**src/rtl/instr_fetch_queue.sv**
```systemverilog
// Fetch front end: owns the fetch PC, issues in-order imem requests and queues returned words with their PC.
// Optional perf counters are built when IFQ_PERF_EN is defined; otherwise they read as zero.
module instr_fetch_queue #(
  parameter int          DEPTH    = 4,
  parameter logic [31:0] RESET_PC = 32'h0
) (
  input  logic        clk,
  input  logic        reset,
  output logic        imem_req_valid,
  input  logic        imem_req_ready,
  output logic [31:0] imem_req_addr,
  input  logic        imem_resp_valid,
  input  logic [31:0] imem_resp_data,
  input  logic        redirect,
  input  logic [31:0] redirect_pc,
  input  logic        stall,
  output logic        instr_valid,
  output logic [31:0] instr,
  output logic [31:0] pc_out,
  output logic [31:0] pcplus4,
  output logic [31:0] perf_bubbles,
  output logic [15:0] perf_flushes
);
  localparam int AW = $clog2(DEPTH);
  localparam int CW = AW + 1;

  logic [31:0]      r_pc   [DEPTH];
  logic [31:0]      r_data [DEPTH];
  logic [DEPTH-1:0] r_filled;
  logic [AW-1:0]    r_head;
  logic [AW-1:0]    r_tail;
  logic [AW-1:0]    r_fill;
  logic [CW-1:0]    r_count;
  logic [CW-1:0]    r_pend;
  logic [CW-1:0]    r_drop;
  logic [31:0]      r_fetch_pc;

  logic [CW:0]      w_used;
  logic             w_issue;
  logic             w_resp_drop;
  logic             w_resp_fill;
  logic             w_pop;

  // Stale responses still hold a credit until they come back and are discarded.
  assign w_used         = {1'b0, r_count} + {1'b0, r_drop};
  assign imem_req_valid = reset && !redirect && (w_used < (CW+1)'(DEPTH));
  assign imem_req_addr  = r_fetch_pc;
  assign w_issue        = imem_req_valid && imem_req_ready;
  assign w_resp_drop    = imem_resp_valid && (r_drop != '0);
  assign w_resp_fill    = imem_resp_valid && (r_drop == '0) && (r_pend != '0);

  assign instr_valid = r_filled[r_head];
  assign w_pop       = instr_valid && !stall && !redirect;
  assign instr       = instr_valid ? r_data[r_head] : 32'h0;
  assign pc_out      = instr_valid ? r_pc[r_head] : 32'h0;
  assign pcplus4     = instr_valid ? r_pc[r_head] + 32'd4 : 32'h0;

  always_ff @(posedge clk or negedge reset) begin
    if (!reset) begin
      r_fetch_pc <= RESET_PC;
      r_head     <= '0;
      r_tail     <= '0;
      r_fill     <= '0;
      r_count    <= '0;
      r_pend     <= '0;
      r_drop     <= '0;
      r_filled   <= '0;
    end else if (redirect) begin
      // Every unanswered request becomes stale, including one answered this very cycle.
      r_fetch_pc <= redirect_pc;
      r_head     <= '0;
      r_tail     <= '0;
      r_fill     <= '0;
      r_count    <= '0;
      r_pend     <= '0;
      r_filled   <= '0;
      r_drop     <= r_drop + r_pend - CW'(w_resp_drop || w_resp_fill);
    end else begin
      if (w_issue) begin
        r_fetch_pc <= r_fetch_pc + 32'd4;
        r_tail     <= r_tail + 1'b1;
      end
      if (w_resp_fill) begin
        r_fill           <= r_fill + 1'b1;
        r_filled[r_fill] <= 1'b1;
      end
      if (w_pop) begin
        r_head           <= r_head + 1'b1;
        r_filled[r_head] <= 1'b0;
      end
      r_count <= r_count + CW'(w_issue) - CW'(w_pop);
      r_pend  <= r_pend + CW'(w_issue) - CW'(w_resp_fill);
      r_drop  <= r_drop - CW'(w_resp_drop);
    end
  end

  always_ff @(posedge clk) begin
    if (w_issue && !redirect) r_pc[r_tail] <= r_fetch_pc;
    if (w_resp_fill && !redirect) r_data[r_fill] <= imem_resp_data;
  end

`ifdef IFQ_PERF_EN
  logic [31:0] r_perf_bubbles;
  logic [15:0] r_perf_flushes;

  always_ff @(posedge clk or negedge reset) begin
    if (!reset) begin
      r_perf_bubbles <= '0;
      r_perf_flushes <= '0;
    end else begin
      if (!stall && !instr_valid && !redirect && (r_perf_bubbles != '1))
        r_perf_bubbles <= r_perf_bubbles + 32'd1;
      if (redirect && (r_perf_flushes != '1))
        r_perf_flushes <= r_perf_flushes + 16'd1;
    end
  end

  assign perf_bubbles = r_perf_bubbles;
  assign perf_flushes = r_perf_flushes;
`else
  assign perf_bubbles = 32'h0;
  assign perf_flushes = 16'h0;
`endif

  a_resp_outstanding: assert property (@(posedge clk) disable iff (!reset)
    imem_resp_valid |-> ((r_drop != '0) || (r_pend != '0)));

endmodule
```
**config.mk**
```make
export PLATFORM = asap7
export DESIGN_NAME = instr_fetch_queue
export DESIGN_NICKNAME = d
export VERILOG_FILES = /design/src/rtl/instr_fetch_queue.sv
export SDC_FILE = /design/constraint.sdc
export NUM_CORES = 1
export LEC_CHECK = 0
export ABC_CLOCK_PERIOD_IN_PS = 590
export BUFFER_PORTS_ARGS = -buffer_cell BUFx2_ASAP7_75t_R
export CELL_PAD_IN_SITES_DETAIL_PLACEMENT = 1
export CELL_PAD_IN_SITES_GLOBAL_PLACEMENT = 2
export CORE_AREA = 1 1 27.2 27.4
export CORNER = WC
export DETAILED_ROUTE_END_ITERATION = 16
export DIE_AREA = 0 0 28.2 28.4
export GPL_TIMING_DRIVEN = 0
export MAX_ROUTING_LAYER = M5
export PLACE_DENSITY = 0.9
export SYNTH_ARGS = -nofsm -noshare
export SYNTH_HDL_FRONTEND = slang
export SYNTH_SLANG_ARGS = --single-unit
```
**constraint.sdc**
```tcl
# times in ps, capacitances in fF
create_clock -name clk -period 590 [get_ports clk]
set_input_delay 29.5 -clock clk [delete_from_list [all_inputs] [get_ports clk]]
set_output_delay 29.5 -clock clk [all_outputs]
set_load 0.5 [all_outputs]
```
==> results.rst, run 1 <==
.. list-table::
   :header-rows: 1

   * - Metric
     - Value
   * - Outcome
     - finished with violations
   * - Violations in the final reports
     - negative setup slack
   * - Vias per std cell
     - 6.97
   * - Antenna Violating Nets Remaining
     - 0
   * - Setup repair after global routing missed its margin
     - true
   * - Hold violation total from the final report
     - 0
   * - Crit-path max FO
     - 6
   * - Boundary Pins
     - 248
   * - Initial detailed-routing violation count
     - 333
   * - Starting utilization of the core area
     - 0.337
   * - Number of global-route vias before repair
     - 18.1k
   * - Post-route minimum period
     - 718 ps
   * - Number of sinks driven by the clock tree
     - 307
   * - Worst Tran Pin Value
     - 128 ps
   * - Final total negative setup slack
     - -9333 ps
   * - Detailed-route DRC error count
     - 0
   * - First-pass iteration count of the detailed router
     - 4
   * - Proportion of layout cells with a drive suffix above 1
     - 0.478
   * - DIE AREA
     - 801 sq um
   * - CTS clk-pin slew, worst paths
     - 23 ps
   * - Critical path startpoint category
     - register
   * - Async set-reset flop share out of synthesis
     - 0.166
   * - Root buffer cell
     - BUFx8_ASAP7_75t_R
   * - Final Cycle Share
     - 1.22
   * - Static Leakage
     - 4.30 uW
   * - Maximum root-to-sink buffer count
     - 3
   * - Total number of nets in the final design
     - 2503
   * - Area Growth Syn to Fin
     - 28.3%
   * - Core Rows
     - 97
   * - CTS buffer count
     - 20
   * - Type of the worst min-delay path
     - in -> reg
   * - GRT Resource Usage Total
     - 0.133
   * - Register bit count reported by yosys
     - 307
   * - Remaining global-route overflow
     - 0
   * - Routed Wire Length
     - 7.03 mm
   * - HPWL Detailed
     - 5.00 mm
   * - Post-DR wirelength/cell
     - 2.62 microns
   * - # placed instances
     - 2396
   * - Top post-synthesis cells by area
     - DFFHQNx1_ASAP7_75t_R (32%), NAND2x1_ASAP7_75t_R (9.7%), DFFASRHQNx1_ASAP7_75t_R (8.4%), OA21x2_ASAP7_75t_R (7.7%), AO21x1_ASAP7_75t_R (7.7%)
   * - Clock insertion delay at the later pin of the skew report
     - 129 ps
   * - Share of the synthesized area in the top cell type
     - 0.323
   * - Crit path required time
     - 561 ps
   * - Count of non-filler cells in the finished layout
     - 2685
   * - Die width
     - 28.2 microns
   * - Start-to-end type of the worst setup path
     - reg -> out
   * - Largest net degree at the start of global routing
     - 29
   * - Final-report setup violation count
     - 102
   * - Max transition margin
     - 0.599
   * - Clock tree from TritonCTS
     - done
   * - Final Max Tran Viols
     - 0
   * - Setup WS pre-CTS
     - -131 ps
   * - Largest clock skew in the final design
     - 13.2 ps
   * - Commonest non-fill, non-tap cells in the layout
     - BUFx2_ASAP7_75t_R (468), DFFHQNx1_ASAP7_75t_R (256), NAND2x1_ASAP7_75t_R (244)
   * - Endpoint type of the worst setup path
     - primary output
   * - Fmax
     - 1390 MHz
   * - Floorplan core area
     - 685 sq um
   * - Top_reg_cell synth
     - DFFHQNx1_ASAP7_75t_R
   * - Slack of the critical path
     - -128 ps
   * - Synth warnings
     - 1
   * - Power Dens Cells
     - 5880 mW/mm^2
   * - Leading cell type in the layout, fill and taps excluded
     - BUFx2_ASAP7_75t_R
   * - Max-cap check violation count
     - 0
   * - Cell taking the most area after synthesis
     - DFFHQNx1_ASAP7_75t_R
   * - Synth Area per Inst
     - 0.124 sq um
   * - Quantity of I/O buffers inserted on ports
     - 198
   * - Minimum hold slack
     - 6.34 ps
   * - First-pass GRT wire length
     - 10.3 mm
   * - Post-Syn Instances
     - 1856
   * - Worst-case vdd ir drop
     - 2.28 mV
   * - Die Y
     - 28.4 microns
   * - Number of distinct library cells after synthesis
     - 37
   * - H-tree lvl count
     - 1
   * - Core Util, Final
     - 0.433
   * - Total vias in the final route
     - 18.7k
   * - Crit path DAT
     - 689 ps
   * - Last weighted congestion value of the routability-driven placer
     - 0.639
   * - Part of the Yosys area used for sequential elements
     - 0.407
   * - Number of inserted diodes
     - 0
   * - Post-synthesis cell area
     - 231 sq um
==> layout make-up <==
cell class	instances	area (sq um)
Buffer	180	18.3
Sequential cell	307	94.0
Fill cell	4442	388
Tie cell	99	4.33
Inverter	184	8.14
Clock buffer	30	7.95
Tap cell	243	7.09
Multi-Input combinational cell	1180	118
Timing Repair Buffer	458	38.1
Clock inverter	4	0.539
==> per-layer routing <==
layer	share of wire	global-route usage	wire length [microns]	vias up
M1	-	-	-	7111
M5	0.025	0.0161	178	0
M2	0.37	0.227	2620	10414
M6	0	-	0	0
M7	0	-	0	-
M3	0.52	0.230	3640	1021
M4	0.084	0.0191	588	162
==> power breakdown <==
part | switching [uW] | leakage (uW) | internal [uW]
clock | 180 | 0.176 | 223
combinational | 267 | 3.21 | 369
sequential | 68.8 | 0.912 | 629
==> state kept, by name (all words and copies together), names as in the netlist <==
name	flops
r_data	128
r_pc	128
r_filled	4
r_head	2
r_tail	2
imem_req_addr	32
r_drop	3
r_count	3
r_pend	3
r_fill	2
==> per-stage QoR <==
stage	total power [uW]	instance area, sq um
final	1740	296
after global routing	1790	296
after CTS	1730	293
after detailed placement	1270	258
after global placement	1260	257
after floorplan	1170	236
==> worst max-delay path, cell delays in order (launching register included) <==
cell	delay [ps]
DFFASRHQNx1_ASAP7_75t_R	92
BUFx6f_ASAP7_75t_R	44
BUFx12f_ASAP7_75t_R	34
BUFx12f_ASAP7_75t_R	28
OA211x2_ASAP7_75t_R	48
AO21x2_ASAP7_75t_R	45
AND5x2_ASAP7_75t_R	49
BUFx6f_ASAP7_75t_R	33
AND3x4_ASAP7_75t_R	49
BUFx3_ASAP7_75t_R	30
AND2x4_ASAP7_75t_R	26
OA211x2_ASAP7_75t_R	47
BUFx3_ASAP7_75t_R	29
==> cell usage after synthesis, types with 20 or more instances <==
cell / n
OR2x2_ASAP7_75t_R: 29
AO21x1_ASAP7_75t_R: 204
DFFASRHQNx1_ASAP7_75t_R: 51
NAND2x1_ASAP7_75t_R: 257
AND2x2_ASAP7_75t_R: 97
BUFx2_ASAP7_75t_R: 181
OA21x2_ASAP7_75t_R: 175
XNOR2x2_ASAP7_75t_R: 20
AND3x1_ASAP7_75t_R: 30
OR3x1_ASAP7_75t_R: 22
INVx1_ASAP7_75t_R: 183
NOR2x1_ASAP7_75t_R: 128
DFFHQNx1_ASAP7_75t_R: 256
OA211x2_ASAP7_75t_R: 120
==> cells by family after synthesis <==
group	after synthesis	synth area share
other cells	2	0.000379
compound gates	557	0.250
fa+ha+maj	4	0.00322
flops	307	0.407
xor+xnor	25	0.0174
simple gates	594	0.229
buf+inv	367	0.0928
==> path summary, 6_finish.rpt <==
check                                startpoint                end  slack [ps]  depth (start not counted)
max in group asynchronous                 reset  imem_req_addr[23]         444                          8
min in group asynchronous                 reset          r_drop[0]          12                          6
worst min-delay path            imem_resp_valid          r_drop[1]           6                          5
worst max-delay path                  r_head[0]        pcplus4[27]        -128                         12
worst max register to register        r_head[0]         r_count[2]         -98                         15
worst min register to register      r_pc[2][13]        r_pc[2][13]          97                          2
==> timing repair <==
item                                    CTS  global route
gates resized for setup                 253            51
cloned                                   11             0
endpoints found under the setup margin  141           184
hold buffers                            185             1
pin swaps                                40            19
setup buffers                            43            18
hold endpoints to repair                214             1
No activity file was read; power rests on OpenSTA's default activity.
==> inputs of run 2 (changes only) <==
==> config.mk (replaced) <==
export PLATFORM = asap7
export DESIGN_NAME = instr_fetch_queue
export DESIGN_NICKNAME = d
export VERILOG_FILES = /design/src/rtl/instr_fetch_queue.sv
export SDC_FILE = /design/constraint.sdc
export NUM_CORES = 1
export LEC_CHECK = 0
export ABC_CLOCK_PERIOD_IN_PS = 590
export BUFFER_PORTS_ARGS = -buffer_cell BUFx2_ASAP7_75t_R
export CELL_PAD_IN_SITES_DETAIL_PLACEMENT = 0
export CELL_PAD_IN_SITES_GLOBAL_PLACEMENT = 1
export CORE_AREA = 1 1 24.9 25.1
export CORNER = WC
export DETAILED_ROUTE_END_ITERATION = 16
export DIE_AREA = 0 0 25.9 26.1
export GPL_TIMING_DRIVEN = 0
export MAX_ROUTING_LAYER = M5
export PLACE_DENSITY = 0.89
export SYNTH_ARGS = -nofsm -noshare
export SYNTH_HDL_FRONTEND = slang
export SYNTH_SLANG_ARGS = --single-unit
==> run 2 against run 1 <==
The flow still finishes with violations (negative setup slack). Die area is 16% lower. Core utilization is 9.0 points higher. Cell count is 2.6% lower. Maximum frequency is 0.75% higher. Register-to-register slack better by 5 ps. Critical path type unchanged.
==> results.rst, run 2 (synthesis gave the netlist of run 1 again) <==
.. list-table::
   :header-rows: 1

   * - Metric
     - Value
   * - Max transition margin
     - 0.474 (was 0.599)
   * - Clock insertion delay at the later pin of the skew report
     - 129 ps (about the same)
   * - Combinational Power Share
     - 0.382 (was 0.367)
   * - Portion of total power attributed to sequential cells
     - 0.412 (was 0.401)
   * - Post-route minimum period
     - 713 ps (was 718 ps)
   * - Max-cap check violation count
     - 0 (unchanged)
   * - Setup repair after global routing missed its margin
     - true (unchanged)
   * - Total number of nets in the final design
     - 2501 (was 2503)
   * - Largest clock skew in the final design
     - 13.7 ps (was 13.2 ps)
   * - Hold violation total from the final report
     - 0 (unchanged)
   * - Worst Tran Pin Value
     - 168 ps (was 128 ps)
   * - Initial detailed-routing violation count
     - 314 (was 333)
   * - Power Dens Cells
     - 5700 mW/mm^2 (was 5880 mW/mm^2)
   * - Critical path's top delay family
     - buffers and inverters (unchanged)
   * - Post-DP Area
     - 256 sq um (was 258 sq um)
   * - Antenna Violating Nets Remaining
     - 0 (unchanged)
   * - Quantity of I/O buffers inserted on ports
     - 198 (unchanged)
   * - Post-DR wirelength/cell
     - 2.40 microns (was 2.62 microns)
   * - Crit path required time
     - 561 ps (about the same)
   * - Final Cycle Share
     - 1.21 (was 1.22)
   * - Number of sinks driven by the clock tree
     - 307 (unchanged)
   * - First-pass iteration count of the detailed router
     - 4 (unchanged)
   * - HPWL Detailed
     - 4.48 mm (was 5.00 mm)
   * - CTS clk-pin slew, worst paths
     - 25 ps (was 23 ps)
   * - H-tree lvl count
     - 1 (unchanged)
   * - Outcome
     - finished with violations (unchanged)
   * - Core Rows
     - 88 (was 97)
   * - Internal Pwr Total
     - 1180 uW (was 1220 uW)
   * - Vias per std cell
     - 7.11 (was 6.97)
   * - Worst R2R Start
     - r_head[0] (unchanged)
   * - Static Leakage
     - 4.46 uW (was 4.30 uW)
   * - Endpoint type of the worst setup path
     - primary output (unchanged)
   * - Slowest library cell on the worst path
     - DFFASRHQNx1_ASAP7_75t_R (unchanged)
   * - Area Growth Syn to Fin
     - 28.4% (was 28.3%)
   * - Starting utilization of the core area
     - 0.407 (was 0.337)
   * - Slack of the critical path
     - -123 ps (was -128 ps)
   * - Die Y
     - 26.1 microns (was 28.4 microns)
   * - Leading cell type in the layout, fill and taps excluded
     - BUFx2_ASAP7_75t_R (unchanged)
   * - Switching part of the total power
     - 0.298 (was 0.296)
   * - Total vias in the final route
     - 18.6k (was 18.7k)
   * - Fmax
     - 1400 MHz (was 1390 MHz)
   * - Critical path startpoint category
     - register (unchanged)
   * - Number of global-route vias before repair
     - 17.1k (was 18.1k)
   * - Worst-case vdd ir drop
     - 2.39 mV (was 2.28 mV)
   * - Root buffer cell
     - BUFx8_ASAP7_75t_R (unchanged)
   * - Remaining global-route overflow
     - 0 (unchanged)
   * - Worst path buffer plus inverter count
     - 5 (was 6)
   * - Final total negative setup slack
     - -8645 ps (was -9333 ps)
   * - Number of inserted diodes
     - 0 (unchanged)
   * - Routed Wire Length
     - 6.29 mm (was 7.03 mm)
   * - Last weighted congestion value of the routability-driven placer
     - 0.647 (was 0.639)
   * - CTS buffer count
     - 18 (was 20)
   * - Setup WS pre-CTS
     - -125 ps (was -131 ps)
   * - Type of the worst min-delay path
     - in -> reg (unchanged)
   * - Proportion of layout cells with a drive suffix above 1
     - 0.474 (was 0.478)
   * - Crit-path cells
     - BUFx6f -> BUFx12f -> NAND2x1 -> OA211x2 -> OA222x2 -> AND5x2 -> BUFx6f -> AND2x4 -> BUFx6f -> AND4x1 -> OA21x2 -> BUFx3 (was BUFx6f -> BUFx12f -> BUFx12f -> OA211x2 -> AO21x2 -> AND5x2 -> BUFx6f -> AND3x4 -> BUFx3 -> AND2x4 -> OA211x2 -> BUFx3)
   * - GRT Resource Usage Total
     - 0.141 (was 0.133)
   * - Clock tree from TritonCTS
     - done (unchanged)
   * - Crit path DAT
     - 683 ps (was 689 ps)
   * - Maximum root-to-sink buffer count
     - 3 (unchanged)
   * - HP Start
     - imem_resp_data[12] (was imem_resp_valid)
   * - Finished layout cell area
     - 297 sq um (was 296 sq um)
   * - Floorplan core area
     - 567 sq um (was 685 sq um)
   * - Violations in the final reports
     - negative setup slack (unchanged)
   * - Detailed-route DRC error count
     - 0 (unchanged)
   * - Commonest non-fill, non-tap cells in the layout
     - BUFx2_ASAP7_75t_R (449), DFFHQNx1_ASAP7_75t_R (256), NAND2x1_ASAP7_75t_R (249) (was BUFx2_ASAP7_75t_R (468), DFFHQNx1_ASAP7_75t_R (256), NAND2x1_ASAP7_75t_R (244))
   * - Power dissipated by switching net loads
     - 504 uW (was 516 uW)
   * - Start-to-end type of the worst setup path
     - reg -> out (unchanged)
   * - Crit-path max FO
     - 6 (unchanged)
   * - Core Util, Final
     - 0.523 (was 0.433)
   * - DIE AREA
     - 676 sq um (was 801 sq um)
   * - Largest net degree at the start of global routing
     - 29 (unchanged)
   * - First-pass GRT wire length
     - 9.29 mm (was 10.3 mm)
   * - Die width
     - 25.9 microns (was 28.2 microns)
   * - Max incr delay on CP
     - 93 ps (was 92 ps)
   * - Clock power share
     - 0.206 (was 0.232)
   * - Final-report setup violation count
     - 100 (was 102)
   * - CP most frequent cell
     - BUFx6f_ASAP7_75t_R
   * - Boundary Pins
     - 248 (unchanged)
   * - Final Max Tran Viols
     - 0 (unchanged)
   * - Worst setup path startpoint
     - r_head[0] (unchanged)
## run 2: final cells by class
cell class	instances	area (sq um)
Buffer	179	17.8
Clock buffer	27	6.42
Clock inverter	4	0.787
Fill cell	2724	270
Inverter	184	8.14
Multi-Input combinational cell	1180	119
Sequential cell	307	94.0
Tap cell	176	5.13
Tie cell	99	4.33
Timing Repair Buffer	459	40.7
## run 2: final timing paths
path / cells after the start / end / slack [ps]
hold / removal: 4 / r_data[1][12] / 6
hold reg to reg: 2 / r_pc[2][13] / 97
setup reg to reg: 15 / r_count[2] / -92
min in group asynchronous: 6 / imem_req_addr[10] / 20
max in group asynchronous: 5 / r_filled[2] / 514
setup / recovery: 12 / pcplus4[25] / -123
## run 2: power groups by stage
stage	Sequential, uW	Combinational (uW)	Clock (uW)
4_1_cts	696	626	349
2_1_floorplan	705	463	0
3_3_place_gp	711	541	0
6_report	696	645	349
3_5_place_dp	712	548	0
5_1_grt	701	674	364
## run 2: routing by layer
metal | track usage | vias up | wire (microns)
M7 | - | - | 0
M2 | 0.244 | 10063 | 2250
M1 | - | 7106 | -
M6 | - | 0 | 0
M5 | 0.0178 | 0 | 147
M4 | 0.0177 | 163 | 649
M3 | 0.240 | 1271 | 3240
## run 2: tightest hold or removal path, cell delays in order
cell,delay (ps)
BUFx2_ASAP7_75t_R,23
BUFx2_ASAP7_75t_R,33
BUFx2_ASAP7_75t_R,35
AO21x1_ASAP7_75t_R,32
## run 2: repair_timing
action,CTS,global route
gates cloned,12,4
hold endpoints to repair,214,5
pin swaps,52,30
hold buffers,181,5
endpoints found under the setup margin,130,163
resized for setup,285,94
setup buffers,44,19
## run 2: metrics by stage
stage	instances	power (uW)	hold slack, ps
6_report	2615	1690	6.01
5_1_grt	2615	1740	1.54
4_1_cts	2593	1670	0.0886
3_5_place_dp	2328	1260	54.7
3_3_place_gp	2327	1250	67.3
2_1_floorplan	1953	1170	1.25
==> inputs of run 3 (changes only) <==
==> config.mk (replaced) <==
export PLATFORM = asap7
export DESIGN_NAME = instr_fetch_queue
export DESIGN_NICKNAME = d
export VERILOG_FILES = /design/src/rtl/instr_fetch_queue.sv
export SDC_FILE = /design/constraint.sdc
export NUM_CORES = 1
export LEC_CHECK = 0
export ABC_AREA = 1
export ABC_CLOCK_PERIOD_IN_PS = 590
export BUFFER_PORTS_ARGS = -buffer_cell BUFx2_ASAP7_75t_R
export CELL_PAD_IN_SITES_DETAIL_PLACEMENT = 0
export CELL_PAD_IN_SITES_GLOBAL_PLACEMENT = 1
export CORE_AREA = 1 1 22.1 30.7
export CORNER = WC
export DETAILED_ROUTE_END_ITERATION = 16
export DIE_AREA = 0 0 23.1 31.7
export GPL_TIMING_DRIVEN = 0
export MAX_ROUTING_LAYER = M5
export PLACE_DENSITY = 0.9
export SYNTH_ARGS = -nofsm -noshare
export SYNTH_HDL_FRONTEND = slang
export SYNTH_SLANG_ARGS = --single-unit
==> run 3 against run 2 <==
Routed wire length up 10%. The flow still finishes with violations (negative setup slack). First-iteration DRC count down 12%. Non-clock buffer count up 28. Die area up 8.3%. Sequential power down 1%. Synthesized area up 12%. Highest routed layer unchanged. Cell count up 13%.
==> results.rst, run 3 <==
.. list-table::
   :header-rows: 1

   * - Metric
     - Value
   * - Outcome
     - finished with violations (unchanged)
   * - Violations in the final reports
     - negative setup slack (unchanged)
   * - Routed Wire Length
     - 6.93 mm (was 6.29 mm)
   * - Detailed-routing wirelength on M2
     - 2.31 mm (was 2.25 mm)
   * - Core Rows
     - 109 (was 88)
   * - Start-to-end type of the worst setup path
     - reg -> out (unchanged)
   * - Clock insertion delay at the later pin of the skew report
     - 126 ps (was 129 ps)
   * - Register bit count reported by yosys
     - 307 (unchanged)
   * - H-tree lvl count
     - 1 (unchanged)
   * - Leading cell type in the layout, fill and taps excluded
     - BUFx2_ASAP7_75t_R (unchanged)
   * - Number of global-route vias before repair
     - 19.3k (was 17.1k)
   * - First-pass GRT wire length
     - 10.4 mm (was 9.29 mm)
   * - Most frequent cells after synthesis
     - NOR2x1_ASAP7_75t_R (462), DFFHQNx1_ASAP7_75t_R (256), INVx1_ASAP7_75t_R (235) (was NAND2x1_ASAP7_75t_R (257), DFFHQNx1_ASAP7_75t_R (256), AO21x1_ASAP7_75t_R (204))
   * - Post-DR wirelength/cell
     - 2.33 microns (was 2.40 microns)
   * - Starting utilization of the core area
     - 0.417 (was 0.407)
   * - Wire length on M4
     - 625 microns (was 649 microns)
   * - Vias per std cell
     - 6.76 (was 7.11)
   * - Floorplan core area
     - 620 sq um (was 567 sq um)
   * - Initial detailed-routing violation count
     - 275 (was 314)
   * - Register Area
     - 94.0 sq um (unchanged)
   * - Type of the worst min-delay path
     - in -> reg (unchanged)
   * - Share of synthesized cell area in and, or, nand and nor gates
     - 0.275 (was 0.229)
   * - Post-route minimum period
     - 686 ps (was 713 ps)
   * - DIE AREA
     - 732 sq um (was 676 sq um)
   * - Endpoint of the worst hold-timing path
     - imem_req_addr[21] (was r_data[1][12])
   * - XOR/XNOR share of the synthesized area
     - 0.0112 (was 0.0174)
   * - Top_reg_cell synth
     - DFFHQNx1_ASAP7_75t_R (unchanged)
   * - Max transition margin
     - 0.417 (was 0.474)
   * - Quantity of I/O buffers inserted on ports
     - 199 (was 198)
   * - Combinational family with the most area after synthesis
     - simple AND/OR/NAND/NOR gates (was compound AO/OA/AOI/OAI gates)
   * - # placed instances
     - 2643 (was 2328)
   * - HP Start
     - redirect_pc[21] (was imem_resp_data[12])
   * - Worst-case vdd ir drop
     - 2.41 mV (was 2.39 mV)
   * - Length in cells of the worst reg-to-reg path
     - 11 (was 15)
   * - Synthesized-area fraction occupied by adder cells
     - 0.00237 (was 0.00322)
   * - HPWL Detailed
     - 5.13 mm (was 4.48 mm)
   * - Count of non-filler cells in the finished layout
     - 2967 (was 2615)
   * - Maximum root-to-sink buffer count
     - 3 (unchanged)
   * - Die Y
     - 31.7 microns (was 26.1 microns)
   * - Setup repair after global routing missed its margin
     - true (unchanged)
   * - Final-report setup violation count
     - 100 (unchanged)
   * - Boundary Pins
     - 248 (unchanged)
   * - Critical path startpoint category
     - register (unchanged)
   * - Detailed-route DRC error count
     - 0 (unchanged)
   * - Minimum setup slack among reg-to-reg paths
     - -21 ps (was -92 ps)
   * - Endpoint type of the worst setup path
     - primary output (unchanged)
   * - Design Power
     - 1630 uW (was 1690 uW)
   * - Worst Hold Depth
     - 6 (was 4)
   * - Number of sinks driven by the clock tree
     - 307 (unchanged)
   * - Fmax
     - 1460 MHz (was 1400 MHz)
   * - Worst R2R Start
     - r_head[0] (unchanged)
   * - Die width
     - 23.1 microns (was 25.9 microns)
   * - Crit-path max FO
     - 10 (was 6)
   * - CTS buffer count
     - 17 (was 18)
   * - Multi-input logic area
     - 141 sq um (was 119 sq um)
   * - Final Max Tran Viols
     - 0 (unchanged)
   * - Synthesized-area fraction occupied by ao, oa, aoi and oai cells
     - 0.247 (was 0.250)
   * - Proportion of layout cells with a drive suffix above 1
     - 0.339 (was 0.474)
   * - Number of distinct library cells after synthesis
     - 40 (was 37)
   * - Synth Area per Inst
     - 0.121 sq um (was 0.124 sq um)
   * - Worst Tran Pin Value
     - 187 ps (was 168 ps)
   * - Slack of the critical path
     - -95.8 ps (was -123 ps)
   * - Number of inserted diodes
     - 0 (unchanged)
   * - Library cell with the highest instance count after synthesis
     - NOR2x1_ASAP7_75t_R (was NAND2x1_ASAP7_75t_R)
   * - Clock tree from TritonCTS
     - done (unchanged)
   * - Final Cycle Share
     - 1.16 (was 1.21)
   * - Async set-reset flop share out of synthesis
     - 0.166 (unchanged)
   * - Total vias in the final route
     - 20.1k (was 18.6k)
   * - Top post-synthesis cells by area
     - DFFHQNx1_ASAP7_75t_R (29%), NOR2x1_ASAP7_75t_R (16%), AO21x1_ASAP7_75t_R (7.9%), DFFASRHQNx1_ASAP7_75t_R (7.5%), NAND2x1_ASAP7_75t_R (6.8%) (was DFFHQNx1_ASAP7_75t_R (32%), NAND2x1_ASAP7_75t_R (9.7%), DFFASRHQNx1_ASAP7_75t_R (8.4%), OA21x2_ASAP7_75t_R (7.7%), AO21x1_ASAP7_75t_R (7.7%))
   * - Max-cap check violation count
     - 0 (unchanged)
   * - GRT Resource Usage Total
     - 0.146 (was 0.141)
   * - Cell taking the most area after synthesis
     - DFFHQNx1_ASAP7_75t_R (unchanged)
   * - Root buffer cell
     - BUFx8_ASAP7_75t_R (unchanged)
   * - Part of the Yosys area used for sequential elements
     - 0.364 (was 0.407)
   * - Static Leakage
     - 4.33 uW (was 4.46 uW)
   * - Share of the synthesized area in the top cell type
     - 0.289 (was 0.323)
   * - Remaining global-route overflow
     - 0 (unchanged)
   * - Largest net degree at the start of global routing
     - 27 (was 29)
   * - Worst flop-to-flop path endpoint
     - r_count[1] (was r_count[2])
   * - Post-Syn Instances
     - 2128 (was 1856)
   * - Crit path DAT
     - 656 ps (was 683 ps)
   * - Worst setup path startpoint
     - r_head[0] (unchanged)
   * - Synth warnings
     - 1 (unchanged)
   * - Final-layout fill cell count
     - 3005 (was 2724)
   * - Area Growth Syn to Fin
     - 23.4% (was 28.4%)
   * - Commonest non-fill, non-tap cells in the layout
     - BUFx2_ASAP7_75t_R (561), NOR2x1_ASAP7_75t_R (438), DFFHQNx1_ASAP7_75t_R (256) (was BUFx2_ASAP7_75t_R (449), DFFHQNx1_ASAP7_75t_R (256), NAND2x1_ASAP7_75t_R (249))
   * - Antenna Violating Nets Remaining
     - 0 (unchanged)
   * - Post-synthesis cell area
     - 258 sq um (was 231 sq um)
   * - Last weighted congestion value of the routability-driven placer
     - 0.616 (was 0.647)
   * - Power Dens Cells
     - 5110 mW/mm^2 (was 5700 mW/mm^2)
   * - Crit path required time
     - 561 ps (about the same)
   * - Hold violation total from the final report
     - 0 (unchanged)
   * - Total number of nets in the final design
     - 2811 (was 2501)
   * - Largest clock skew in the final design
     - 13.0 ps (was 13.7 ps)
   * - WL M3
     - 3.77 mm (was 3.24 mm)
   * - First-pass iteration count of the detailed router
     - 5 (was 4)
   * - CTS clk-pin slew, worst paths
     - 27 ps (was 25 ps)
## run 3: changes by cell type after synthesis, sizes merged, moves of 59 or more
cell	before	now
AND2	97	36
NOR2	128	473
OA21	175	98
OA211	120	0
OAI21	15	90
AOI21	5	69
INV	184	243
## run 3: cell type report
type	count	area share
plain buffers	172	0.0569
flip-flops and latches	307	0.295
tie cells	99	0.0136
well taps	218	0.0199
multi-input cells	1404	0.442
repair buffers	494	0.117
clock buffers	24	0.0197
inverters	243	0.0342
clock inverters	6	0.00169
## run 3: where the power goes
| part | switching (uW) | total [uW] | internal, uW |
|---|---|---|---|
| Clock | 169 | 348 | 179 |
| Combinational | 311 | 594 | 280 |
| Sequential | 72.8 | 686 | 612 |
## run 3: what timing repair did
| item | CTS | global route |
|---|---|---|
| setup buffers | 52 | 9 |
| hold buffers | 228 | 1 |
| endpoints found under the setup margin | 100 | 106 |
| pin swaps | 54 | 20 |
| cloned | 2 | 2 |
| hold endpoints to repair | 214 | 1 |
| gates resized for setup | 140 | 17 |
## run 3: how the worst max path moves through the flow
| stage | to |
|---|---|
| floorplan | r_count[2] |
| global placement | pcplus4[1] |
| detailed placement | pcplus4[1] |
| CTS | pcplus4[29] |
| global route | pcplus4[30] |
| finish | pcplus4[30] |
## run 3: kinds of logic after synthesis
kind of cell	after synthesis
adder cells (fa/ha/maj)	3
AND/OR/NAND/NOR	788
XOR/XNOR	18
AO/OA/AOI/OAI	595
other	2
flip-flops	307
buffers and inverters	415
## run 3: through the flow
| stage | hold WS, ps | TNS (ps) | util | setup WS [ps] | instance area (sq um) |
|---|---|---|---|---|---|
| after floorplan | 1.25 | 0 | - | 18.1 | 263 |
| after global placement | 63.0 | -5117 | 0.457 | -97.1 | 283 |
| after detailed placement | 57.3 | -3052 | 0.458 | -97.7 | 284 |
| after CTS | 0.399 | -5212 | 0.512 | -94.9 | 317 |
| after global routing | 3.33 | -7070 | 0.514 | -120 | 319 |
| final | 4.78 | -5146 | 0.514 | -95.8 | 319 |
## run 3: critical path: stages, from the launching register on
cell and delay, ps:
DFFASRHQNx1_ASAP7_75t_R 107, BUFx12_ASAP7_75t_R 58, BUFx12f_ASAP7_75t_R 34, BUFx12f_ASAP7_75t_R 32, NOR2x1_ASAP7_75t_R 22, OAI21x1_ASAP7_75t_R 26
NAND2x1_ASAP7_75t_R 52, AND2x2_ASAP7_75t_R 46, NAND2x1_ASAP7_75t_R 16, NOR2x1_ASAP7_75t_R 24, NAND2x1_ASAP7_75t_R 22, INVx1_ASAP7_75t_R 19
AOI21x1_ASAP7_75t_R 16, NOR2x1_ASAP7_75t_R 17, BUFx2_ASAP7_75t_R 28
## run 3: per-layer routing
layer / share of wire / up-vias / global-route usage
M1: - / 7870 / -
M2: 0.33 / 10902 / 0.234
M3: 0.54 / 1148 / 0.263
M4: 0.090 / 150 / 0.0170
M5: 0.031 / 0 / 0.0223
M6: 0 / 0 / -
M7: 0 / - / -
